This design was run with modified .lib files in place of the original ASAP7 PDK's. Gate delays, capacitances and power were changed (see the excerpt below), so these are not the results of the original ASAP7. The PDK's .lef, .gds and wire RC files are unchanged.

<file path="src/rtl/spi_pkg.sv">
// Shared types and defaults for the configurable SPI master.
// Build option: SPI_LOOPBACK_EN adds an internal mosi->sampler loopback.
package spi_pkg;

  typedef enum logic [1:0] {
    ST_IDLE  = 2'd0,
    ST_SETUP = 2'd1,
    ST_SHIFT = 2'd2,
    ST_HOLD  = 2'd3
  } spi_state_e;

  // SPI modes encoded as {cpol, cpha}
  localparam logic [1:0] MODE0 = 2'b00;
  localparam logic [1:0] MODE1 = 2'b01;
  localparam logic [1:0] MODE2 = 2'b10;
  localparam logic [1:0] MODE3 = 2'b11;

  localparam int DEF_DATA_W = 32;
  localparam int DEF_CS_W   = 4;
  localparam int DEF_DIV_W  = 16;
  localparam int DEF_LEN_W  = 6;

  function automatic int sel_width(input int n);
    return (n > 1) ? $clog2(n) : 1;
  endfunction

endpackage

</file>
<file path="src/rtl/spi_clk_gen.sv">
// SPI clock generator: half-period timer, edge counter, leading/trailing
// strobes and sclk toggling for one frame.
module spi_clk_gen #(
  parameter int DIV_W = 16,
  parameter int LEN_W = 6
) (
  input  logic             clk_i,
  input  logic             rst_n_i,
  input  logic             en_i,
  input  logic             shift_i,
  input  logic             cpol_i,
  input  logic [DIV_W-1:0] div_i,
  input  logic [LEN_W-1:0] len_i,
  output logic             tick_o,
  output logic             lead_o,
  output logic             trail_o,
  output logic             done_o,
  output logic             sclk_o
);

  logic [DIV_W-1:0] hcnt_q, hcnt_d;
  logic [LEN_W:0]   ecnt_q, ecnt_d;
  logic             sclk_q, sclk_d;
  logic             edge_ev;
  logic [LEN_W:0]   last_edge;

  assign tick_o    = en_i && (hcnt_q == div_i);
  assign edge_ev   = shift_i && tick_o;
  assign last_edge = {len_i, 1'b0} - 1'b1;
  assign lead_o    = edge_ev && !ecnt_q[0];
  assign trail_o   = edge_ev &&  ecnt_q[0];
  assign done_o    = edge_ev && (ecnt_q == last_edge);
  assign sclk_o    = sclk_q;

  // While disabled the counters sit at zero so the first half-period after
  // accept is exactly div+1 cycles, and sclk tracks the idle level.
  always_comb begin
    hcnt_d = hcnt_q;
    ecnt_d = ecnt_q;
    sclk_d = sclk_q;
    if (!en_i) begin
      hcnt_d = '0;
      ecnt_d = '0;
      sclk_d = cpol_i;
    end else begin
      hcnt_d = tick_o ? '0 : hcnt_q + 1'b1;
      if (edge_ev) begin
        ecnt_d = ecnt_q + 1'b1;
        sclk_d = ~sclk_q;
      end
    end
  end

  always_ff @(posedge clk_i or negedge rst_n_i) begin
    if (!rst_n_i) begin
      hcnt_q <= '0;
      ecnt_q <= '0;
      sclk_q <= 1'b0;
    end else begin
      hcnt_q <= hcnt_d;
      ecnt_q <= ecnt_d;
      sclk_q <= sclk_d;
    end
  end

endmodule

</file>
<file path="src/rtl/spi_master_cfg.sv">
// Runtime-configurable SPI master: per-frame length, mode, bit order, divider
// and chip select. Optional SPI_LOOPBACK_EN adds loopback_i.
module spi_master_cfg
  import spi_pkg::*;
#(
  parameter int DATA_W = DEF_DATA_W,
  parameter int CS_W   = DEF_CS_W,
  parameter int DIV_W  = DEF_DIV_W,
  parameter int LEN_W  = DEF_LEN_W,
  localparam int SEL_W = sel_width(CS_W)
) (
  input  logic              clk_i,
  input  logic              rst_n_i,
  output logic              sclk_o,
  output logic              mosi_o,
  input  logic              miso_i,
  output logic [CS_W-1:0]   cs_bo,
  input  logic [SEL_W-1:0]  cs_sel_bi,
  input  logic              cpol_i,
  input  logic              cpha_i,
  input  logic              lsb_first_i,
  input  logic [DIV_W-1:0]  clk_div_bi,
  input  logic [LEN_W-1:0]  len_bi,
  input  logic [DATA_W-1:0] data_tx_bi,
  input  logic              data_tx_wr_i,
`ifdef SPI_LOOPBACK_EN
  input  logic              loopback_i,
`endif
  output logic              busy_o,
  output logic [DATA_W-1:0] data_rx_bo,
  output logic              data_rx_wr_o
);

  spi_state_e state_q, state_d;

  logic [DATA_W-1:0] tx_sh_q, tx_sh_d;
  logic [DATA_W-1:0] rx_sh_q, rx_sh_d;
  logic [DATA_W-1:0] data_rx_q, data_rx_d;
  logic [LEN_W-1:0]  len_q, len_d;
  logic [DIV_W-1:0]  div_q, div_d;
  logic [SEL_W-1:0]  sel_q, sel_d;
  logic [CS_W-1:0]   cs_q, cs_d;
  logic cpol_q, cpol_d, cpha_q, cpha_d, lsb_q, lsb_d;
  logic mosi_q, mosi_d, rx_wr_q, rx_wr_d, busy_q, busy_d;

`ifdef SPI_LOOPBACK_EN
  logic loop_q, loop_d;
`else
  logic loop_q;
  assign loop_q = 1'b0;
`endif

  logic              accept, tick, lead, trail, done;
  logic              sample_ev, shift_ev, miso_s, cpol_gen;
  logic [LEN_W-1:0]  len_eff;
  logic [LEN_W:0]    tx_pad, rx_pad;
  logic [DATA_W-1:0] tx_align, tx_next;

  function automatic logic out_bit(input logic [DATA_W-1:0] v, input logic lsb);
    return lsb ? v[0] : v[DATA_W-1];
  endfunction

  function automatic logic [DATA_W-1:0] shift1(input logic [DATA_W-1:0] v, input logic lsb);
    return lsb ? (v >> 1) : (v << 1);
  endfunction

  assign accept   = (state_q == ST_IDLE) && data_tx_wr_i;
  assign len_eff  = (len_bi == '0 || len_bi > LEN_W'(DATA_W)) ? LEN_W'(DATA_W) : len_bi;
  // MSB-first frames are left-aligned so the outgoing bit is always the MSB.
  assign tx_pad   = (LEN_W+1)'(DATA_W) - {1'b0, len_eff};
  assign tx_align = lsb_first_i ? data_tx_bi : (data_tx_bi << tx_pad);
  assign rx_pad   = (LEN_W+1)'(DATA_W) - {1'b0, len_q};
  assign tx_next  = shift1(tx_sh_q, lsb_q);
  assign cpol_gen = (state_q == ST_IDLE) ? cpol_i : cpol_q;

  spi_clk_gen #(
    .DIV_W (DIV_W),
    .LEN_W (LEN_W)
  ) u_clk_gen (
    .clk_i   (clk_i),
    .rst_n_i (rst_n_i),
    .en_i    (state_q != ST_IDLE),
    .shift_i (state_q == ST_SHIFT),
    .cpol_i  (cpol_gen),
    .div_i   (div_q),
    .len_i   (len_q),
    .tick_o  (tick),
    .lead_o  (lead),
    .trail_o (trail),
    .done_o  (done),
    .sclk_o  (sclk_o)
  );

  // CPHA=0 shifts on trailing edges except after the final bit.
  assign sample_ev = cpha_q ? trail : lead;
  assign shift_ev  = cpha_q ? lead  : (trail && !done);
  assign miso_s    = loop_q ? mosi_q : miso_i;

  always_comb begin
    state_d = state_q;
    unique case (state_q)
      ST_IDLE:  if (data_tx_wr_i) state_d = ST_SETUP;
      ST_SETUP: if (tick)         state_d = ST_SHIFT;
      ST_SHIFT: if (done)         state_d = ST_HOLD;
      ST_HOLD:  if (tick)         state_d = ST_IDLE;
      default:                    state_d = ST_IDLE;
    endcase
  end

  always_comb begin
    tx_sh_d   = tx_sh_q;
    rx_sh_d   = rx_sh_q;
    data_rx_d = data_rx_q;
    len_d     = len_q;
    div_d     = div_q;
    sel_d     = sel_q;
    cpol_d    = cpol_q;
    cpha_d    = cpha_q;
    lsb_d     = lsb_q;
    mosi_d    = mosi_q;
    rx_wr_d   = 1'b0;
`ifdef SPI_LOOPBACK_EN
    loop_d    = loop_q;
`endif
    if (accept) begin
      tx_sh_d = tx_align;
      rx_sh_d = '0;
      len_d   = len_eff;
      div_d   = clk_div_bi;
      sel_d   = cs_sel_bi;
      cpol_d  = cpol_i;
      cpha_d  = cpha_i;
      lsb_d   = lsb_first_i;
      if (!cpha_i) mosi_d = out_bit(tx_align, lsb_first_i);
`ifdef SPI_LOOPBACK_EN
      loop_d  = loopback_i;
`endif
    end
    if (sample_ev)
      rx_sh_d = lsb_q ? {miso_s, rx_sh_q[DATA_W-1:1]} : {rx_sh_q[DATA_W-2:0], miso_s};
    if (shift_ev) begin
      if (cpha_q) begin
        mosi_d  = out_bit(tx_sh_q, lsb_q);
        tx_sh_d = tx_next;
      end else begin
        mosi_d  = out_bit(tx_next, lsb_q);
        tx_sh_d = tx_next;
      end
    end
    // LSB-first bits enter at the top; realign to bit 0 on completion.
    if (state_q == ST_HOLD && tick) begin
      data_rx_d = lsb_q ? (rx_sh_q >> rx_pad) : rx_sh_q;
      rx_wr_d   = 1'b1;
    end
  end

  always_comb begin
    busy_d = (state_d != ST_IDLE);
    cs_d   = '1;
`ifdef SPI_LOOPBACK_EN
    if (busy_d && !loop_d && int'(sel_d) < CS_W) cs_d[sel_d] = 1'b0;
`else
    if (busy_d && int'(sel_d) < CS_W) cs_d[sel_d] = 1'b0;
`endif
  end

  always_ff @(posedge clk_i or negedge rst_n_i) begin
    if (!rst_n_i) begin
      state_q   <= ST_IDLE;
      tx_sh_q   <= '0;
      rx_sh_q   <= '0;
      data_rx_q <= '0;
      len_q     <= '0;
      div_q     <= '0;
      sel_q     <= '0;
      cpol_q    <= 1'b0;
      cpha_q    <= 1'b0;
      lsb_q     <= 1'b0;
      mosi_q    <= 1'b0;
      rx_wr_q   <= 1'b0;
      busy_q    <= 1'b0;
      cs_q      <= '1;
    end else begin
      state_q   <= state_d;
      tx_sh_q   <= tx_sh_d;
      rx_sh_q   <= rx_sh_d;
      data_rx_q <= data_rx_d;
      len_q     <= len_d;
      div_q     <= div_d;
      sel_q     <= sel_d;
      cpol_q    <= cpol_d;
      cpha_q    <= cpha_d;
      lsb_q     <= lsb_d;
      mosi_q    <= mosi_d;
      rx_wr_q   <= rx_wr_d;
      busy_q    <= busy_d;
      cs_q      <= cs_d;
    end
  end

`ifdef SPI_LOOPBACK_EN
  always_ff @(posedge clk_i or negedge rst_n_i) begin
    if (!rst_n_i) loop_q <= 1'b0;
    else          loop_q <= loop_d;
  end
`endif

  assign mosi_o       = mosi_q;
  assign cs_bo        = cs_q;
  assign busy_o       = busy_q;
  assign data_rx_bo   = data_rx_q;
  assign data_rx_wr_o = rx_wr_q;

endmodule
</file>
<file path="config.mk">
export PLATFORM = asap7
export DESIGN_NAME = spi_master_cfg
export DESIGN_NICKNAME = d
export VERILOG_FILES = /design/src/rtl/spi_pkg.sv /design/src/rtl/spi_clk_gen.sv /design/src/rtl/spi_master_cfg.sv
export SDC_FILE = /design/constraint.sdc
export NUM_CORES = 1
export LEC_CHECK = 0
export ABC_AREA = 1
export BC_NLDM_LIB_FILES = /design/modified/asap7sc7p5t_AO_RVT_FF_nldm_211120.lib /design/modified/asap7sc7p5t_INVBUF_RVT_FF_nldm_220122.lib /design/modified/asap7sc7p5t_OA_RVT_FF_nldm_211120.lib /design/modified/asap7sc7p5t_SIMPLE_RVT_FF_nldm_211120.lib /design/modified/asap7sc7p5t_SEQ_RVT_FF_nldm_220123.lib
export BUFFER_PORTS_ARGS = -buffer_cell BUFx2_ASAP7_75t_R
export CORE_ASPECT_RATIO = 1.25
export CORE_MARGIN = 1
export CORE_UTILIZATION = 63
export CORNER = BC
export DETAILED_ROUTE_END_ITERATION = 8
export GPL_TIMING_DRIVEN = 0
export PLACE_DENSITY = 0.84
export SLEW_MARGIN = 5
export SYNTH_ARGS = -nofsm -noshare
export SYNTH_HDL_FRONTEND = slang
export SYNTH_SLANG_ARGS = --single-unit
</file>
<file path="constraint.sdc">
# times in ps, capacitances in fF
create_clock -name clk_i -period 420 [get_ports clk_i]
set_clock_uncertainty 15 [all_clocks]
set_input_delay 42 -clock clk_i [delete_from_list [all_inputs] [get_ports clk_i]]
set_output_delay 42 -clock clk_i [all_outputs]
set_load 0.5 [all_outputs]
</file>
<file path="asap7_excerpts/config.mk">
# Excerpt of asap7/config.mk
# A value set with ?= is a default, which the design's own settings replace.
export DONT_USE_CELLS          = *x1p*_ASAP7* *xp*_ASAP7*
export DONT_USE_CELLS          += SDF* ICG*
export IO_PLACER_H             ?= M4
export IO_PLACER_V             ?= M5
export MIN_ROUTING_LAYER       ?= M2
export MIN_CLK_ROUTING_LAYER   ?= M4
export MAX_ROUTING_LAYER       ?= M7
</file>
<file path="asap7_excerpts/tech.lef">
# Excerpt of asap7/lef/asap7_tech_1x_201209.lef
LAYER M1
  TYPE ROUTING ;
  DIRECTION VERTICAL ;
  PITCH 0.036 ;
  WIDTH 0.018 ;
END M1
LAYER M2
  TYPE ROUTING ;
  DIRECTION HORIZONTAL ;
  WIDTH 0.018 ;
  PITCH 0.045 0.036 ;
END M2
LAYER M3
  TYPE ROUTING ;
  DIRECTION VERTICAL ;
  PITCH 0.036 ;
  WIDTH 0.018 ;
END M3
LAYER M4
  TYPE ROUTING ;
  DIRECTION HORIZONTAL ;
  PITCH 0.048 ;
  WIDTH 0.024 ;
END M4
LAYER M5
  TYPE ROUTING ;
  DIRECTION VERTICAL ;
  PITCH 0.048 ;
  WIDTH 0.024 ;
END M5
LAYER M6
  TYPE ROUTING ;
  DIRECTION HORIZONTAL ;
  PITCH 0.064 ;
  WIDTH 0.032 ;
END M6
LAYER M7
  TYPE ROUTING ;
  DIRECTION VERTICAL ;
  PITCH 0.064 ;
  WIDTH 0.032 ;
  TYPE ROUTING ;
  DIRECTION VERTICAL ;
END M7
# Excerpt of asap7/lef/asap7sc7p5t_28_R_1x_220121a.lef
SITE asap7sc7p5t
  CLASS CORE ;
  SIZE 0.054 BY 0.270 ;
END asap7sc7p5t
</file>
<file path="asap7_excerpts/setRC.tcl">
# Excerpt of asap7/setRC.tcl
# Resistance in kohm and capacitance in fF, per um of wire. Final timing uses extracted values instead.
set_layer_rc -layer M2 -resistance 4.62311E-02 -capacitance 1.84542E-01
set_layer_rc -layer M3 -resistance 3.63251E-02 -capacitance 1.53955E-01
set_layer_rc -layer M4 -resistance 2.03083E-02 -capacitance 1.89434E-01
set_layer_rc -layer M5 -resistance 1.93005E-02 -capacitance 1.71593E-01
set_layer_rc -layer M6 -resistance 1.18619E-02 -capacitance 1.76146E-01
set_layer_rc -layer M7 -resistance 1.25311E-02 -capacitance 1.47030E-01
set_wire_rc -signal -resistance 3.23151E-02 -capacitance 1.73323E-01
set_wire_rc -clock -resistance 5.13971E-02 -capacitance 1.44549E-01
</file>
<file path="asap7_excerpts/modified/cells.lib">
/* modified .lib: these are not the original PDK's values */
/* Excerpt of the modified library that the flow read. Cells: for some kinds of gate, the type with
   the most total area after synthesis of the first run. Some cells of the worst setup path after
   synthesis of the first run are included. Delay tables are given for some arcs of that path, cut
   to the rows and columns near its slews and loads. The other tables are samples, cut to their
   first index points. All files have the units and conditions of the first. Other cells, attributes
   and tables are omitted. */
/* /design/modified/asap7sc7p5t_AO_RVT_FF_nldm_211120.lib (modified) */
library (asap7sc7p5t_AO_RVT_FF_nldm_211120) {
  delay_model : table_lookup;
  capacitive_load_unit (1,ff);
  leakage_power_unit : "1pW";
  time_unit : "1ps";
  voltage_unit : "1V";
  nom_voltage : 0.77;
  lu_table_template (delay_template_7x7_x1) {
    variable_1 : input_net_transition;
    variable_2 : total_output_net_capacitance;
  }
  cell (AO21x1_ASAP7_75t_R) {
    area : 0.08748;
    leakage_power () {
      value : 47.5688;
    }
    pin (Y) {
      direction : output;
      function : "(A1 * A2) + (B)";
      max_capacitance : 46.08;
      timing () {
        related_pin : "A1";
        timing_sense : positive_unate;
        timing_type : combinational;
        cell_rise (delay_template_7x7_x1) {
          index_1 ("5, 10");
          index_2 ("0.72, 1.44, 2.88");
          values ( \
            "19.0735, 22.5922, 28.8946", \
            "20.4316, 23.956, 30.2501" \
          );
        }
      }
    }
    pin (A1) {
      direction : input;
      capacitance : 0.527007;
      rise_capacitance : 0.527007;
      fall_capacitance : 0.519857;
    }
    pin (A2) {
      direction : input;
      capacitance : 0.539047;
      rise_capacitance : 0.539047;
      fall_capacitance : 0.538901;
    }
    pin (B) {
      direction : input;
      capacitance : 0.539294;
      rise_capacitance : 0.532795;
      fall_capacitance : 0.539294;
    }
  }
}
/* /design/modified/asap7sc7p5t_INVBUF_RVT_FF_nldm_220122.lib (modified) */
library (asap7sc7p5t_INVBUF_RVT_FF_nldm_211120) {
  lu_table_template (delay_template_7x7_x1) {
    variable_1 : input_net_transition;
    variable_2 : total_output_net_capacitance;
  }
  cell (BUFx2_ASAP7_75t_R) {
    area : 0.0729;
    leakage_power () {
      value : 101.765;
    }
    pin (Y) {
      direction : output;
      function : "A";
      max_capacitance : 92.16;
    }
    pin (A) {
      direction : input;
      capacitance : 0.496256;
      rise_capacitance : 0.496256;
      fall_capacitance : 0.495967;
    }
  }
  cell (BUFx3_ASAP7_75t_R) {
    area : 0.08748;
    pin (Y) {
      direction : output;
      function : "A";
      max_capacitance : 92.16;
      timing () {
        related_pin : "A";
        timing_sense : positive_unate;
        timing_type : combinational;
        cell_fall (delay_template_7x7_x1) {
          index_1 ("10, 20");
          index_2 ("2.88, 5.76, 11.52");
          values ( \
            "26.3354, 30.9688, 39.1761", \
            "31.603, 36.2452, 44.4744" \
          );
        }
      }
    }
    pin (A) {
      direction : input;
      capacitance : 0.596421;
      rise_capacitance : 0.596295;
      fall_capacitance : 0.596421;
    }
  }
  cell (INVx1_ASAP7_75t_R) {
    area : 0.04374;
    leakage_power () {
      value : 22.5052;
    }
    pin (Y) {
      direction : output;
      function : "!A";
      max_capacitance : 46.08;
    }
    pin (A) {
      direction : input;
      capacitance : 0.717902;
      rise_capacitance : 0.717862;
      fall_capacitance : 0.717902;
    }
  }
  cell (INVx2_ASAP7_75t_R) {
    area : 0.05832;
    pin (Y) {
      direction : output;
      function : "!A";
      max_capacitance : 92.16;
      timing () {
        related_pin : "A";
        timing_sense : negative_unate;
        timing_type : combinational;
        cell_rise (delay_template_7x7_x1) {
          index_1 ("10, 20");
          index_2 ("1.44, 2.88");
          values ( \
            "9.03953, 12.2821", \
            "11.8929, 16.2186" \
          );
        }
      }
    }
    pin (A) {
      direction : input;
      capacitance : 1.38647;
      rise_capacitance : 1.38546;
      fall_capacitance : 1.38647;
    }
  }
}
/* /design/modified/asap7sc7p5t_OA_RVT_FF_nldm_211120.lib (modified) */
library (asap7sc7p5t_OA_RVT_FF_nldm_211120) {
  lu_table_template (delay_template_7x7_x1) {
    variable_1 : input_net_transition;
    variable_2 : total_output_net_capacitance;
  }
  power_lut_template (power_template_7x7_x1) {
    variable_1 : input_transition_time;
    variable_2 : total_output_net_capacitance;
  }
  cell (OAI21x1_ASAP7_75t_R) {
    area : 0.11664;
    leakage_power () {
      value : 57.692;
    }
    pin (Y) {
      direction : output;
      function : "(!A1 * !A2) + (!B)";
      max_capacitance : 46.08;
      timing () {
        related_pin : "A1";
        timing_sense : negative_unate;
        timing_type : combinational;
        cell_rise (delay_template_7x7_x1) {
          index_1 ("5, 10, 20, 40");
          index_2 ("0.72, 1.44, 2.88");
          values ( \
            "8.08155, 10.1124, 14.0418", \
            "9.67729, 11.6763, 15.6177", \
            "12.3404, 14.813, 19.035", \
            "15.9617, 19.1778, 24.5967" \
          );
        }
      }
      internal_power () {
        related_pin : "B";
        when : "(!A1 * A2)";
        rise_power (power_template_7x7_x1) {
          index_1 ("5, 10, 20");
          index_2 ("0.72, 1.44, 2.88");
          values ( \
            "0.237615, 0.24221, 0.2486", \
            "0.232111, 0.234883, 0.240741", \
            "0.232177, 0.234281, 0.236473" \
          );
        }
      }
    }
    pin (A1) {
      direction : input;
      capacitance : 1.35074;
      rise_capacitance : 1.35074;
      fall_capacitance : 1.33516;
    }
    pin (A2) {
      direction : input;
      capacitance : 1.17602;
      rise_capacitance : 1.17459;
      fall_capacitance : 1.17602;
    }
    pin (B) {
      direction : input;
      capacitance : 1.50299;
      rise_capacitance : 1.50231;
      fall_capacitance : 1.50299;
    }
  }
}
/* /design/modified/asap7sc7p5t_SIMPLE_RVT_FF_nldm_211120.lib (modified) */
library (asap7sc7p5t_SIMPLE_RVT_FF_nldm_250407) {
  lu_table_template (delay_template_7x7) {
    variable_1 : input_net_transition;
    variable_2 : total_output_net_capacitance;
  }
  power_lut_template (power_template_7x7) {
    variable_1 : input_transition_time;
    variable_2 : total_output_net_capacitance;
  }
  cell (AND2x2_ASAP7_75t_R) {
    area : 0.08748;
    cell_leakage_power : 96.8729;
    leakage_power () {
      value : 96.8729;
    }
    pin (Y) {
      direction : output;
      function : "(A * B)";
      max_capacitance : 92.16;
      timing () {
        related_pin : "A";
        timing_sense : positive_unate;
        timing_type : combinational;
        cell_rise (delay_template_7x7) {
          index_1 ("5, 10, 20");
          index_2 ("1.44, 2.88, 5.76");
          values ( \
            "16.419, 19.2304, 24.0801", \
            "17.5149, 20.3236, 25.167", \
            "19.4708, 22.2944, 27.152" \
          );
        }
      }
    }
    pin (A) {
      direction : input;
      capacitance : 0.429801;
      rise_capacitance : 0.429801;
      fall_capacitance : 0.421219;
    }
    pin (B) {
      direction : input;
      capacitance : 0.438528;
      rise_capacitance : 0.437866;
      fall_capacitance : 0.438528;
    }
  }
  cell (NAND2x1_ASAP7_75t_R) {
    area : 0.08748;
    cell_leakage_power : 54.7671;
    leakage_power () {
      value : 54.7671;
    }
    pin (Y) {
      direction : output;
      function : "(!A) + (!B)";
      max_capacitance : 46.08;
      timing () {
        related_pin : "A";
        timing_sense : negative_unate;
        timing_type : combinational;
        cell_rise (delay_template_7x7) {
          index_1 ("20, 40");
          index_2 ("2.88, 5.76");
          values ( \
            "31.8988, 44.9682", \
            "42.2955, 56.933" \
          );
        }
      }
    }
    pin (A) {
      direction : input;
      capacitance : 0.798445;
      rise_capacitance : 0.798445;
      fall_capacitance : 0.773529;
    }
    pin (B) {
      direction : input;
      capacitance : 0.799607;
      rise_capacitance : 0.798416;
      fall_capacitance : 0.799607;
    }
  }
  cell (NOR2x1_ASAP7_75t_R) {
    area : 0.08748;
    cell_leakage_power : 49.084;
    leakage_power () {
      value : 49.084;
    }
    pin (Y) {
      direction : output;
      function : "(!A * !B)";
      max_capacitance : 46.08;
      internal_power () {
        related_pin : "B";
        rise_power (power_template_7x7) {
          index_1 ("5, 10, 20");
          index_2 ("0.72, 1.44");
          values ( \
            "0.390461, 0.399484", \
            "0.380428, 0.387911", \
            "0.378655, 0.382452" \
          );
        }
      }
    }
    pin (A) {
      direction : input;
      capacitance : 0.904235;
      rise_capacitance : 0.873783;
      fall_capacitance : 0.904235;
    }
    pin (B) {
      direction : input;
      capacitance : 0.916478;
      rise_capacitance : 0.916478;
      fall_capacitance : 0.914851;
    }
  }
  cell (NOR2x2_ASAP7_75t_R) {
    area : 0.1458;
    pin (Y) {
      direction : output;
      function : "(!A * !B)";
      max_capacitance : 92.16;
      timing () {
        related_pin : "B";
        timing_sense : negative_unate;
        timing_type : combinational;
        cell_fall (delay_template_7x7) {
          index_1 ("5, 10, 20");
          index_2 ("2.88, 5.76, 11.52");
          values ( \
            "7.86217, 11.4165, 18.3378", \
            "9.37046, 12.966, 19.9359", \
            "11.7841, 16.0617, 23.1326" \
          );
        }
      }
    }
    pin (A) {
      direction : input;
      capacitance : 1.7499;
      rise_capacitance : 1.69219;
      fall_capacitance : 1.7499;
    }
    pin (B) {
      direction : input;
      capacitance : 1.84806;
      rise_capacitance : 1.84806;
      fall_capacitance : 1.84456;
    }
  }
  cell (OR2x2_ASAP7_75t_R) {
    area : 0.08748;
    cell_leakage_power : 111.071;
    leakage_power () {
      value : 111.071;
    }
    pin (Y) {
      direction : output;
      function : "(A) + (B)";
      max_capacitance : 92.16;
      timing () {
        related_pin : "A";
        timing_sense : positive_unate;
        timing_type : combinational;
        cell_rise (delay_template_7x7) {
          index_1 ("5, 10");
          index_2 ("1.44, 2.88");
          values ( \
            "22.5682, 26.2896", \
            "25.0342, 28.7459" \
          );
        }
      }
    }
    pin (A) {
      direction : input;
      capacitance : 0.465036;
      rise_capacitance : 0.454824;
      fall_capacitance : 0.465036;
    }
    pin (B) {
      direction : input;
      capacitance : 0.463354;
      rise_capacitance : 0.463354;
      fall_capacitance : 0.462892;
    }
  }
  cell (TIEHIx1_ASAP7_75t_R) {
    area : 0.04374;
    cell_leakage_power : 0.639986;
    leakage_power () {
      value : 0.639986;
    }
    pin (H) {
      direction : output;
      function : "1";
    }
  }
  cell (XOR2x2_ASAP7_75t_R) {
    area : 0.16038;
    cell_leakage_power : 162.452;
    leakage_power () {
      value : 162.452;
    }
    pin (Y) {
      direction : output;
      function : "(A * !B) + (!A * B)";
      max_capacitance : 92.16;
      timing () {
        related_pin : "A";
        timing_sense : non_unate;
        timing_type : combinational;
        cell_rise (delay_template_7x7) {
          index_1 ("40, 80, 160");
          index_2 ("1.44, 2.88, 5.76");
          values ( \
            "44.5718, 48.2814, 54.6175", \
            "52.5572, 56.2769, 62.6138", \
            "64.4977, 68.2222, 74.5834" \
          );
        }
      }
    }
    pin (A) {
      direction : input;
      capacitance : 0.985868;
      rise_capacitance : 0.909532;
      fall_capacitance : 0.985868;
    }
    pin (B) {
      direction : input;
      capacitance : 1.07092;
      rise_capacitance : 1.07092;
      fall_capacitance : 1.06445;
    }
  }
}
/* /design/modified/asap7sc7p5t_SEQ_RVT_FF_nldm_220123.lib (modified) */
library (asap7sc7p5t_SEQ_RVT_FF_nldm_220123) {
  lu_table_template (delay_template_7x7) {
    variable_1 : input_net_transition;
    variable_2 : total_output_net_capacitance;
  }
  power_lut_template (passive_power_template_7x1) {
    variable_1 : input_transition_time;
  }
  cell (DFFASRHQNx1_ASAP7_75t_R) {
    area : 0.37908;
    leakage_power () {
      value : 188.764;
    }
    pin (QN) {
      direction : output;
      function : "IQN";
      max_capacitance : 46.08;
      timing () {
        related_pin : "CLK";
        timing_sense : non_unate;
        timing_type : rising_edge;
        cell_fall (delay_template_7x7) {
          index_1 ("5, 10");
          index_2 ("0.72, 1.44, 2.88");
          values ( \
            "36.1572, 40.0363, 46.289", \
            "37.6741, 41.5581, 47.8116" \
          );
        }
      }
    }
    pin (CLK) {
      direction : input;
      capacitance : 0.392459;
      rise_capacitance : 0.392459;
      fall_capacitance : 0.392307;
      internal_power () {
        when : "(!D * !RESETN * !SETN * !QN)";
        rise_power (passive_power_template_7x1) {
          index_1 ("5, 10, 20");
          values ( \
            "0.170595, 0.168127, 0.165736" \
          );
        }
      }
    }
    pin (D) {
      direction : input;
      capacitance : 0.486275;
      rise_capacitance : 0.486275;
      fall_capacitance : 0.483999;
    }
    pin (RESETN) {
      direction : input;
      capacitance : 0.626269;
      rise_capacitance : 0.626269;
      fall_capacitance : 0.624236;
    }
    pin (SETN) {
      direction : input;
      capacitance : 0.908279;
      rise_capacitance : 0.906446;
      fall_capacitance : 0.908279;
    }
    ff (IQN,IQNN) {
      clear : "!SETN";
      clocked_on : "CLK";
      next_state : "!D";
      preset : "!RESETN";
    }
  }
}
</file>
Results with the modified .lib:
The excerpt's cells in the synthesized netlist of the first run.
Instances and area: DFFASRHQNx1 (number 155, area of all instances 58.757 µm²); NOR2x1 (number 451, area of all instances 39.453 µm²); OAI21x1 (number 210, area of all instances 24.494 µm²); AND2x2 (number 107, area of all instances 9.360 µm²); AO21x1 (number 92, area of all instances 8.048 µm²); INVx1 (number 169, area of all instances 7.392 µm²); NAND2x1 (number 58, area of all instances 5.074 µm²); BUFx2 (number 68, area of all instances 4.957 µm²); XOR2x2 (number 23, area of all instances 3.689 µm²); BUFx3 (number 34, area of all instances 2.974 µm²); NOR2x2 (number 6, area of all instances 0.875 µm²); INVx2 (number 12, area of all instances 0.700 µm²); OR2x2 (number 7, area of all instances 0.612 µm²); TIEHIx1 (number 1, area of all instances 0.044 µm²); other types (28) (number 397, area of all instances 53.027 µm²); total (number 1790, area of all instances 219.458 µm²).

Worst setup path after synthesis of the first run, arc by arc. Ideal clock, no wire load.

Kind: register to register. Launch clock arrival: 0.0 ps.

Arcs: DFFASRHQNx1 (pins CLK to QN, edges rise to fall, input slew 0.0 ps, fanout 4, load capacitance 2.85 fF, arc delay 44.6 ps); NAND2x1 (pins A to Y, edges fall to rise, input slew 26.4 ps, fanout 2, load capacitance 3.19 fF, arc delay 36.7 ps); NOR3x2 (pins B to Y, edges rise to fall, input slew 46.6 ps, fanout 9, load capacitance 10.69 fF, arc delay 32.7 ps); XOR2x2 (pins A to Y, edges fall to rise, input slew 40.4 ps, fanout 2, load capacitance 1.71 fF, arc delay 45.4 ps); NOR2x1 (pins B to Y, edges rise to fall, input slew 14.7 ps, fanout 1, load capacitance 1.34 fF, arc delay 10.0 ps); OAI21x1 (pins A1 to Y, edges fall to rise, input slew 15.9 ps, fanout 1, load capacitance 1.12 fF, arc delay 12.5 ps); NOR3x1 (pins B to Y, edges rise to fall, input slew 15.5 ps, fanout 3, load capacitance 2.70 fF, arc delay 16.8 ps); NOR2x1 (pins A to Y, edges fall to rise, input slew 23.1 ps, fanout 1, load capacitance 1.85 fF, arc delay 13.9 ps); NOR2x2 (pins B to Y, edges rise to fall, input slew 18.8 ps, fanout 9, load capacitance 4.87 fF, arc delay 14.4 ps); BUFx3 (pins A to Y, edges fall to fall, input slew 18.5 ps, fanout 10, load capacitance 11.03 fF, arc delay 43.0 ps); NOR2x1 (pins B to Y, edges fall to rise, input slew 36.4 ps, fanout 1, load capacitance 1.08 fF, arc delay 13.1 ps); NOR3x1 (pins C to Y, edges rise to fall, input slew 16.9 ps, fanout 1, load capacitance 1.39 fF, arc delay 15.1 ps); INVx2 (pins A to Y, edges fall to rise, input slew 17.4 ps, fanout 1, load capacitance 0.49 fF, arc delay 8.5 ps).

Arrival: 306.7 ps. Data required time: 390.3 ps. Setup slack: 83.5 ps.

Results with the modified .lib:
==> flow_metrics.py, run 1 <==
metrics = {
    "status": {
        "status": "finished clean",
    },
    "timing": {
        "maxSlewViolCount": 0,
        "finalCritPeriodShare_pct": 91.17,
        "setup_viol": 0,
        "worstMarginPinSlew_ps": 118.8,
        "rsz0062_at_grt": "false",
        "hold_viol_final": 0,
        "setup_tns_ps": 0,
        "fmax_mhz": 2611,
        "finalCriticalPeriod_ps": 382.9,
        "relSlewSlack_pct": 62.87,
    },
    "detailed_routing": {
        "vias": 16620,
        "dr.pass1.iters": 4,
        "wl_m2_um": 1485,
        "routed_wl_um": 5085,
        "drc": 0,
        "drt_iter0_markers": 271,
        "vias_per_cell": 7.015,
        "m3WireLength_um": 2877,
        "ant_nets": 0,
        "wl_m4_um": 451,
        "drt-wirelength-per-cell_um": 2.146,
    },
    "synthesis": {
        "synthArstFlopShare_pct": 100.0,
        "yosysUniqueCellTypes": 42,
        "syn_inst": 1790,
        "syn_area_sq_um": 219.5,
        "synth-seq-cells": 155,
        "ys_seq_area_share_pct": 26.77,
        "yosys_most_used_dff": "DFFASRHQNx1",
        "synth.avg_cell_area_sq_um": 0.1226,
        "yosysWarnings": 1,
    },
    "clocking": {
        "cts_buffers": 17,
        "cts_resized": 0,
        "clk_latency_ps": 115,
        "cts.clk_slew.worst_paths_ps": 23,
        "clk_path_buf_depth": 2,
        "cts_root_buf": "BUFx4",
        "cts_setup_buffers": 0,
        "cts_hold_buf": 137,
        "cts.htree.levels": 4,
        "cts.sinks": 155,
        "cts_tree": "done",
    },
    "finish": {
        "area_growth_pct": 16.69,
        "fillers": 1659,
        "final_cells": 2369,
        "seq_area_sq_um": 58.76,
        "final_util_pct": 75.03,
        "fin_nets": 2267,
        "n_antenna_cell": 0,
        "design_area_sq_um": 256.1,
        "layout-drive-gt1-share_pct": 29.41,
        "multiInputGateArea_sq_um": 140.7,
    },
    "die": {
        "start_util_pct": 64.30,
        "boundaryPins": 103,
        "die-area_sq_um": 427.4,
        "die_w_um": 18.69,
        "core_sq_um": 341.3,
        "die_y_um": 22.87,
        "rows": 76,
    },
    "setup_path": {
        "cp-startpoint": "len_q[1]$_DFFE_PN0P_",
        "critPathCaptureType": "flop",
        "cp_max_fo": 10,
        "path_cells": "NAND2x2 > NOR3x2 > NOR2x2 > INVx1 > AND3x1 > OAI21x1 > NOR3x1 > NOR2x1 > NOR2x2 > BUFx3 > NOR2x1 > NOR3x1 > INVx2",
        "cp.required_ps": 500,
        "cp.arrival_ps": 463,
        "critical_path.startpoint_type": "flop",
        "rrSetupSlack_ps": 37,
        "regToRegStartpoint": "len_q[1]$_DFFE_PN0P_",
        "worst_path_max_delay_cell": "DFFASRHQNx1",
        "cp_slowest_stage_delay_ps": 59,
        "crit_type": "flop to flop",
    },
    "global_route": {
        "grt_pass1_vias": 15870,
        "grt_use_total_pct": 14.68,
        "grt_max_degree": 66,
        "grt_overflow": 0,
        "grt_pass1_wl_um": 8010,
    },
    "power_and_ir_drop": {
        "power.density_nw_per_um2": 3879,
        "ir_drop_mv": 3.329,
        "leakage_nw": 150.2,
        "finalPower_mw": 0.9934,
    },
    "hold_path": {
        "hold_start": "data_tx_bi[28]",
        "min_path_type": "primary input to flop",
    },
    "place": {
        "hpwl_um": 4093,
        "place_area_sq_um": 238.7,
        "gp_congestion": 0.6142,
        "dp.cells": 2199,
        "port-buffer-count": 101,
    },
    "run": {
        "cap_violations": 0,
    },
}
[final timing paths]
path                                               to  cells after the start
setup / recovery              tx_sh_q[23]$_DFFE_PN0P_                     13
hold / removal                tx_sh_q[28]$_DFFE_PN0P_                      8
setup reg to reg              tx_sh_q[23]$_DFFE_PN0P_                     13
hold reg to reg            data_rx_bo[27]$_DFFE_PN0P_                      1
max in group asynchronous          cs_bo[0]$_DFF_PN1_                      5
min in group asynchronous       div_q[14]$_DFFE_PN0P_                      5
[per-stage QoR]
step	hold slack [ps]	setup WS (ps)
6_report	4.663	37.07
5_1_grt	0.7427	30.02
4_1_cts	0.01703	43.45
3_5_place_dp	23.72	35.44
3_3_place_gp	23.49	-4.734
2_1_floorplan	1.466	83.53
[kinds of logic after synthesis]
group	Yosys count	share of synthesized area (%)
simple gates	848	39.35
compound gates	448	22.79
buf+inv	311	9.082
flops	155	26.77
xor+xnor	27	1.986
other cells	1	0.01993
[critical path, delay by kind of cell (launching register included)]
family          cells  cell delay [ps]
simple gates        9              195
compound gates      1               11
buf+inv             3               77
flops               1               59
[registers in the layout, summed over array words and instances (netlist names)]
signal,flops
tx_sh_q,32
data_rx_bo,32
u_clk_gen.sclk_o,1
u_clk_gen.ecnt_q,7
rx_sh_q,32
mosi_o,1
busy_o,1
lsb_q,1
u_clk_gen.hcnt_q,16
len_q,6
sel_q,2
div_q,16
cpha_q,1
state_q,2
data_rx_wr_o,1
cs_bo,4
[placed cells by master (no fill, tap or decap), types with 6 or more instances in the layout]
master and n:
AND2x2 107, AND3x1 53, AO21x1 92, AOI21x1 20, BUFx10 16, BUFx2 306
BUFx3 34, BUFx4f 7, DFFASRHQNx1 155, INVx1 169, INVx2 12, NAND2x1 58
NAND2x2 8, NOR2x1 451, NOR2x2 6, NOR3x1 150, OA21x2 71, OAI21x1 210
OAI22x1 34, OR2x2 7, TIEHIx1 155, XOR2x2 23
[report_power, final]
| part | switching, mW | internal [mW] |
|---|---|---|
| combinational | 0.177 | 0.0851 |
| sequential | 0.0000606 | 0.206 |
| clock | 0.244 | 0.282 |
| total | 0.420 | 0.573 |
[metal layers]
metal	vias up	global-route usage (%)	part of all wire [%]
M6	0	0	0
M1	6460	-	-
M2	9015	28.27	29
M5	2	5.596	5.3
M3	971	34.30	57
M7	-	0	0
M4	171	2.508	8.9
[layout make-up]
class	instances	share of cell area [%]
tap	152	1.731
inverter	186	3.314
multi-input combinational	1323	54.95
buffer	125	4.469
sequential	155	22.94
clock inverter	12	1.042
clock buffer	20	1.828
timing repair buffer	241	7.071
tie	155	2.647
[Yosys cell counts, drive strengths merged (2+ instances only)]
cell type  count  area (sq um)
OAI22         34         4.957
AO21          92         8.048
XOR2          25         4.039
OA211          4        0.4666
OR2            7        0.6124
AND2         108         9.506
XNOR2          2        0.3208
AND3          55         4.943
NOR2         457         40.33
OR3            2        0.1750
INV          186         8.486
BUF          125         11.45
AOI211         5        0.8748
NOR3         151         24.35
OA21          71         7.246
OA22           5        0.7290
AO32           5        0.5832
NAND2         66         6.240
AOI21         20         2.333
DFFASRHQN    155         58.76
OAI21        210         24.49
Power figures use the tool's default switching activity.
==> inputs of run 2 (changes only) <==
--- a/config.mk
+++ b/config.mk
@@ -15,6 +15,7 @@
 export DETAILED_ROUTE_END_ITERATION = 8
 export GPL_TIMING_DRIVEN = 0
 export PLACE_DENSITY = 0.84
+export SETUP_SLACK_MARGIN = 50.0
 export SLEW_MARGIN = 5
 export SYNTH_ARGS = -nofsm -noshare
 export SYNTH_HDL_FRONTEND = slang
Results with the modified .lib:
==> flow_metrics.py, run 2 (synthesis results as in run 1) <==
metrics = {
    "status": {
        "status": "finished clean",
    },
    "run": {
        "cap_violations": 0,
    },
    "finish": {
        "final_cells": 2401,
        "area_growth_pct": 18.67,
        "fin_nets": 2299,
        "layout_commonest_cell": "NOR2x1",
        "n_antenna_cell": 0,
        "fillers": 1602,
        "mostFrequentLayoutCells": "NOR2x1, BUFx2, OAI21x1",
        "layout-drive-gt1-share_pct": 30.68,
        "seq_area_sq_um": 58.76,
        "multiInputGateArea_sq_um": 141.1,
    },
    "setup_path": {
        "cp.required_ps": 501,
        "critical_path.startpoint_type": "flop",
        "critPathCaptureType": "flop",
        "cp.arrival_ps": 453,
        "reg2reg_depth": 12,
        "cp_max_fo": 7,
        "crit_type": "flop to flop",
    },
    "timing": {
        "setup_viol": 0,
        "fin_hold_ws_ps": 5.619,
        "finalWorstSetupSlack_ps": 47.99,
        "rsz0062_at_grt": "true",
        "worstMarginPinSlew_ps": 118.2,
        "finalCritPeriodShare_pct": 88.57,
        "relSlewSlack_pct": 63.06,
        "finalCriticalPeriod_ps": 372.0,
        "setup_tns_ps": 0,
        "fmax_mhz": 2688,
        "maxSlewViolCount": 0,
        "hold_viol_final": 0,
    },
    "detailed_routing": {
        "vias_per_cell": 6.995,
        "vias": 16800,
        "drt-wirelength-per-cell_um": 2.158,
        "dr.pass1.iters": 6,
        "ant_nets": 0,
        "drt_iter0_markers": 318,
        "routed_wl_um": 5182,
        "drc": 0,
    },
    "power_and_ir_drop": {
        "leakage_nw": 158.6,
        "ir_drop_mv": 3.332,
        "power.density_nw_per_um2": 3815,
        "finalPower_mw": 0.9935,
    },
    "hold_path": {
        "holdPathStages": 6,
        "min_path_type": "primary input to flop",
    },
    "global_route": {
        "grt_max_degree": 66,
        "grt_pass1_vias": 15910,
        "grt_pass1_wl_um": 8023,
        "grt_overflow": 0,
        "grt_use_total_pct": 14.70,
    },
    "clocking": {
        "cts_root_buf": "BUFx4",
        "cts_buffers": 17,
        "cts.htree.levels": 4,
        "clk_latency_ps": 113,
        "cts.sinks": 155,
        "cts_tree": "done",
        "cts.clk_slew.worst_paths_ps": 23,
        "clk_path_buf_depth": 2,
    },
    "place": {
        "place_ws_ps": 35.44,
        "hpwl_um": 4093,
        "port-buffer-count": 101,
        "gp_congestion": 0.6142,
        "dp.cells": 2199,
    },
    "die": {
        "boundaryPins": 103,
        "start_util_pct": 64.30,
        "rows": 76,
        "die_y_um": 22.87,
        "die_w_um": 18.69,
        "core_sq_um": 341.3,
        "die-area_sq_um": 427.4,
    },
}
run 2: area by class of cell:
cell class	instances	area share (%)
Multi-Input combinational cell	1323	54.18
Sequential cell	155	22.56
Tap cell	152	1.702
Clock inverter	12	1.025
Buffer	125	4.675
Timing Repair Buffer	273	8.196
Inverter	186	3.264
Clock buffer	20	1.797
Tie cell	155	2.603
run 2: critical path, stage by stage (launching register included):
cell	delay [ps]
DFFASRHQNx1	57
NAND2x2	39
OA21x2	27
NOR2x2	16
XOR2x2	42
OAI21x1	10
NOR3x1	16
BUFx3	29
OAI21x1	22
BUFx6f	42
NOR3x1	13
NOR3x1	13
INVx2	9
run 2: power breakdown:
group	total (mW)	internal (mW)	leakage, nW	switching [mW]
Clock	0.526	0.282	6.17	0.244
Sequential	0.206	0.206	18.1	0.0000606
Combinational	0.262	0.0851	134	0.177
Total	0.994	0.573	159	0.421
run 2: stage by stage:
step	util [%]	area, sq um
after floorplan	-	226.2
after global placement	69.73	238.0
after detailed placement	69.93	238.7
after CTS	75.13	256.4
after global routing	76.31	260.4
final	76.31	260.4
run 2: metal layers:
layer | wire (um) | track usage [%]
M2 | 1511 | 28.28
M3 | 2952 | 34.41
M4 | 446 | 2.499
M5 | 268 | 5.558
M6 | 3 | 0
M7 | 0 | 0.02590
run 2: worst paths after layout:
check	start	endpoint	slack (ps)
hold reg to reg	data_rx_bo[27]$_DFFE_PN0P_	data_rx_bo[27]$_DFFE_PN0P_	24
max in group asynchronous	rst_n_i	cs_bo[0]$_DFF_PN1_	313
setup / recovery	len_q[1]$_DFFE_PN0P_	tx_sh_q[15]$_DFFE_PN0P_	48
hold / removal	lsb_first_i	tx_sh_q[16]$_DFFE_PN0P_	6
setup reg to reg	len_q[1]$_DFFE_PN0P_	tx_sh_q[15]$_DFFE_PN0P_	48
min in group asynchronous	rst_n_i	div_q[14]$_DFFE_PN0P_	17
run 2: what timing repair did:
action	4_1_cts	5_1_grt
pin swaps	0	20
hold buffers	137	1
cloned	0	4
gates resized for setup	5	29
setup buffers	3	25
hold endpoints to repair	219	1
endpoints found under the setup margin	24	64
==> inputs of run 3 (changes only) <==
--- a/config.mk
+++ b/config.mk
@@ -5,17 +5,18 @@
 export SDC_FILE = /design/constraint.sdc
 export NUM_CORES = 1
 export LEC_CHECK = 0
-export ABC_AREA = 1
 export BC_NLDM_LIB_FILES = /design/modified/asap7sc7p5t_AO_RVT_FF_nldm_211120.lib /design/modified/asap7sc7p5t_INVBUF_RVT_FF_nldm_220122.lib /design/modified/asap7sc7p5t_OA_RVT_FF_nldm_211120.lib /design/modified/asap7sc7p5t_SIMPLE_RVT_FF_nldm_211120.lib /design/modified/asap7sc7p5t_SEQ_RVT_FF_nldm_220123.lib
 export BUFFER_PORTS_ARGS = -buffer_cell BUFx2_ASAP7_75t_R
+export CAP_MARGIN = 10
 export CORE_ASPECT_RATIO = 1.25
 export CORE_MARGIN = 1
-export CORE_UTILIZATION = 63
+export CORE_UTILIZATION = 62
 export CORNER = BC
 export DETAILED_ROUTE_END_ITERATION = 8
 export GPL_TIMING_DRIVEN = 0
-export PLACE_DENSITY = 0.84
+export PLACE_DENSITY = 0.83
 export SETUP_SLACK_MARGIN = 50.0
+export SKIP_LAST_GASP = 1
 export SLEW_MARGIN = 5
 export SYNTH_ARGS = -nofsm -noshare
 export SYNTH_HDL_FRONTEND = slang
Results with the modified .lib:
==> flow_metrics.py, run 3 <==
metrics = {
    "status": {
        "status": "complete, but fails checks",
        "violations": "setup timing",
    },
    "hold_path": {
        "holdPathStages": 4,
        "min_path_type": "primary input to flop",
        "hold_end": "tx_sh_q[19]$_DFFE_PN0P_",
        "hold_start": "data_tx_wr_i",
    },
    "setup_path": {
        "rrSetupSlack_ps": -36,
        "cp.arrival_ps": 535,
        "crit_type": "flop to flop",
        "critical_path.startpoint_type": "flop",
        "cp_max_fo": 5,
        "r2r-end": "tx_sh_q[0]$_DFFE_PN0P_",
        "cp.required_ps": 499,
        "reg2reg_depth": 11,
        "critPathCaptureType": "flop",
        "regToRegStartpoint": "u_clk_gen.hcnt_q[0]$_DFF_PN0_",
    },
    "clocking": {
        "clk_latency_ps": 112,
        "cts.sinks": 155,
        "cts.htree.levels": 4,
        "cts_root_buf": "BUFx4",
        "cts.clk_slew.worst_paths_ps": 23,
        "cts_buffers": 17,
        "clk_path_buf_depth": 2,
        "cts_tree": "done",
    },
    "timing": {
        "fmax_mhz": 2192,
        "maxSlewViolCount": 0,
        "rsz0062_at_grt": "true",
        "fin_hold_ws_ps": 5.134,
        "finalWorstSetupSlack_ps": -36.12,
        "hold_viol_final": 0,
        "finalCriticalPeriod_ps": 456.1,
        "finalCritPeriodShare_pct": 108.6,
        "worstMarginPinSlew_ps": 196.0,
        "relSlewSlack_pct": 38.74,
        "setup_viol": 105,
    },
    "synthesis": {
        "synthArstFlopShare_pct": 100.0,
        "yosysUniqueCellTypes": 43,
        "synth.most_common_cell": "AO21x1",
        "synth_top_area_share_pct": 30.93,
        "syn_inst": 1556,
        "synth_area_leaders": "DFFASRHQNx1, AO21x1, AND2x2",
        "synth.avg_cell_area_sq_um": 0.1221,
        "synth_xor_area_share_pct": 3.216,
        "synth_area_leader_cell": "DFFASRHQNx1",
        "synth_comb_area_leader": "compound AO/OA/AOI/OAI gates",
        "syn_area_sq_um": 189.9,
        "synthAdderAreaFrac_pct": 0,
        "yosysWarnings": 1,
        "synth-seq-cells": 155,
        "synth_compound_area_share_pct": 30.83,
        "ys_top_cells_by_count": "AO21x1, DFFASRHQNx1, INVx1",
        "ys_seq_area_share_pct": 30.93,
        "yosys.area_share.simple_pct": 26.53,
        "yosys_most_used_dff": "DFFASRHQNx1",
    },
    "power_and_ir_drop": {
        "p_seq_share_pct": 15.4,
        "swShare_pct": 51.05,
        "power.density_nw_per_um2": 11150,
        "internal-power_mw": 1.268,
        "finalPower_mw": 2.592,
        "clock_power_share_pct": 18.4,
        "ir_drop_mv": 7.489,
        "p_sw_mw": 1.323,
        "leakage_nw": 135.0,
        "pwr-share-comb_pct": 66.2,
    },
    "die": {
        "rows": 72,
        "start_util_pct": 62.61,
        "boundaryPins": 103,
        "core_sq_um": 303.4,
        "die-area_sq_um": 380.8,
        "die_y_um": 21.57,
        "die_w_um": 17.66,
    },
    "finish": {
        "area_growth_pct": 22.38,
        "mostFrequentLayoutCells": "BUFx2, AO21x1, DFFASRHQNx1, TIEHIx1, INVx1",
        "layout_commonest_cell": "BUFx2",
        "n_antenna_cell": 0,
        "layout-drive-gt1-share_pct": 39.25,
        "fin_nets": 2050,
        "final_cells": 2144,
        "fillers": 1574,
    },
    "place": {
        "hpwl_um": 4147,
        "dp.cells": 1954,
        "port-buffer-count": 98,
        "gp_congestion": 0.6994,
    },
    "detailed_routing": {
        "drt-wirelength-per-cell_um": 2.632,
        "wl_m4_um": 678,
        "dr.pass1.iters": 4,
        "vias_per_cell": 8.194,
        "routed_wl_um": 5644,
        "vias": 17570,
        "routed.top_layer": "M5",
        "m3WireLength_um": 3119,
        "wl_m2_um": 1482,
        "drt_iter0_markers": 486,
        "drc": 0,
        "ant_nets": 0,
    },
    "run": {
        "cap_violations": 0,
    },
    "global_route": {
        "grt_pass1_wl_um": 8355,
        "grt_max_degree": 64,
        "grt_use_total_pct": 17.63,
        "grt_pass1_vias": 15650,
        "grt_overflow": 0,
    },
}
## run 3: cell count changes after synthesis, moves of 22 or more
cell and delta:
AO21x1 +127, OA211x2 +50, NOR3x1 -144, AO221x1 +63
OR3x1 +49, OR4x1 +35, AND3x1 +53, BUFx2 +48
INVx1 -34, OAI21x1 -189, OR2x2 +35, NOR2x1 -349
OAI22x1 -31, AO32x1 +22
## run 3: power groups by stage
stage / logic (mW) / clock network (mW) / registers, mW
2_1_floorplan: 1.28 / 0 / 0.385
3_3_place_gp: 1.51 / 0 / 0.400
3_5_place_dp: 1.52 / 0 / 0.400
4_1_cts: 1.66 / 0.478 / 0.395
5_1_grt: 1.76 / 0.494 / 0.404
6_report: 1.72 / 0.477 / 0.399
## run 3: final cells by class
type	count	area [sq um]	share of cell area, %
tie cells	155	6.780	2.917
inverters	135	5.978	2.572
clock inverters	13	2.435	1.047
clock buffers	19	4.039	1.737
plain buffers	134	12.82	5.513
multi-input cells	1132	116.0	49.90
flip-flops and latches	155	58.76	25.28
repair buffers	257	21.46	9.233
well taps	144	4.199	1.806
## run 3: how the worst max path moves through the flow
stage,from,to,cells after the start
after floorplan,u_clk_gen.hcnt_q[0]$_DFF_PN0_,u_clk_gen.hcnt_q[15]$_DFF_PN0_,9
after global placement,u_clk_gen.hcnt_q[0]$_DFF_PN0_,tx_sh_q[0]$_DFFE_PN0P_,11
after detailed placement,u_clk_gen.hcnt_q[0]$_DFF_PN0_,tx_sh_q[0]$_DFFE_PN0P_,11
after CTS,u_clk_gen.hcnt_q[0]$_DFF_PN0_,tx_sh_q[0]$_DFFE_PN0P_,11
after global routing,u_clk_gen.hcnt_q[0]$_DFF_PN0_,tx_sh_q[0]$_DFFE_PN0P_,11
final,u_clk_gen.hcnt_q[0]$_DFF_PN0_,tx_sh_q[0]$_DFFE_PN0P_,11
## run 3: routing by layer
metal | global-route usage [%] | vias up
M1 | - | 6260
M2 | 33.65 | 9281
M3 | 41.07 | 1743
M4 | 3.137 | 284
M5 | 7.296 | 0
M6 | 0 | 0
M7 | 0 | -
## run 3: what timing repair did
item,CTS,global route
hold buffers,106,1
pin swaps,30,11
cloned,12,3
gates resized for setup,79,13
setup buffers,28,8
endpoints found under the setup margin,113,116
endpoints found under the hold margin,109,1
## run 3: critical path, stage by stage, from the launching register on
cell         delay [ps]
DFFASRHQNx1          44
BUFx6f               27
XOR2x1               26
OR4x1                42
OR5x1                58
OR4x1                55
BUFx6f               32
OR2x6                32
OAI22x1              28
BUFx6f               38
AND3x1               21
OR3x2                19
## run 3: through the flow
stage                     TNS (ps)  area [sq um]  setup WS [ps]  util, %
final                        -2281         232.4         -36.12    76.62
after global routing         -2612         232.4         -39.59    76.62
after CTS                    -1048         231.0         -25.03    76.15
after detailed placement     -1345         209.9         -32.09    69.20
after global placement       -1212         209.3         -29.14    68.97
after floorplan                  0         197.9         0.7362        -
## run 3: kinds of logic after synthesis
| family | Yosys count |
|---|---|
| AND/OR/NAND/NOR | 557 |
| AO/OA/AOI/OAI | 536 |
| buffers and inverters | 269 |
| flip-flops | 155 |
| XOR/XNOR | 38 |
| other | 1 |
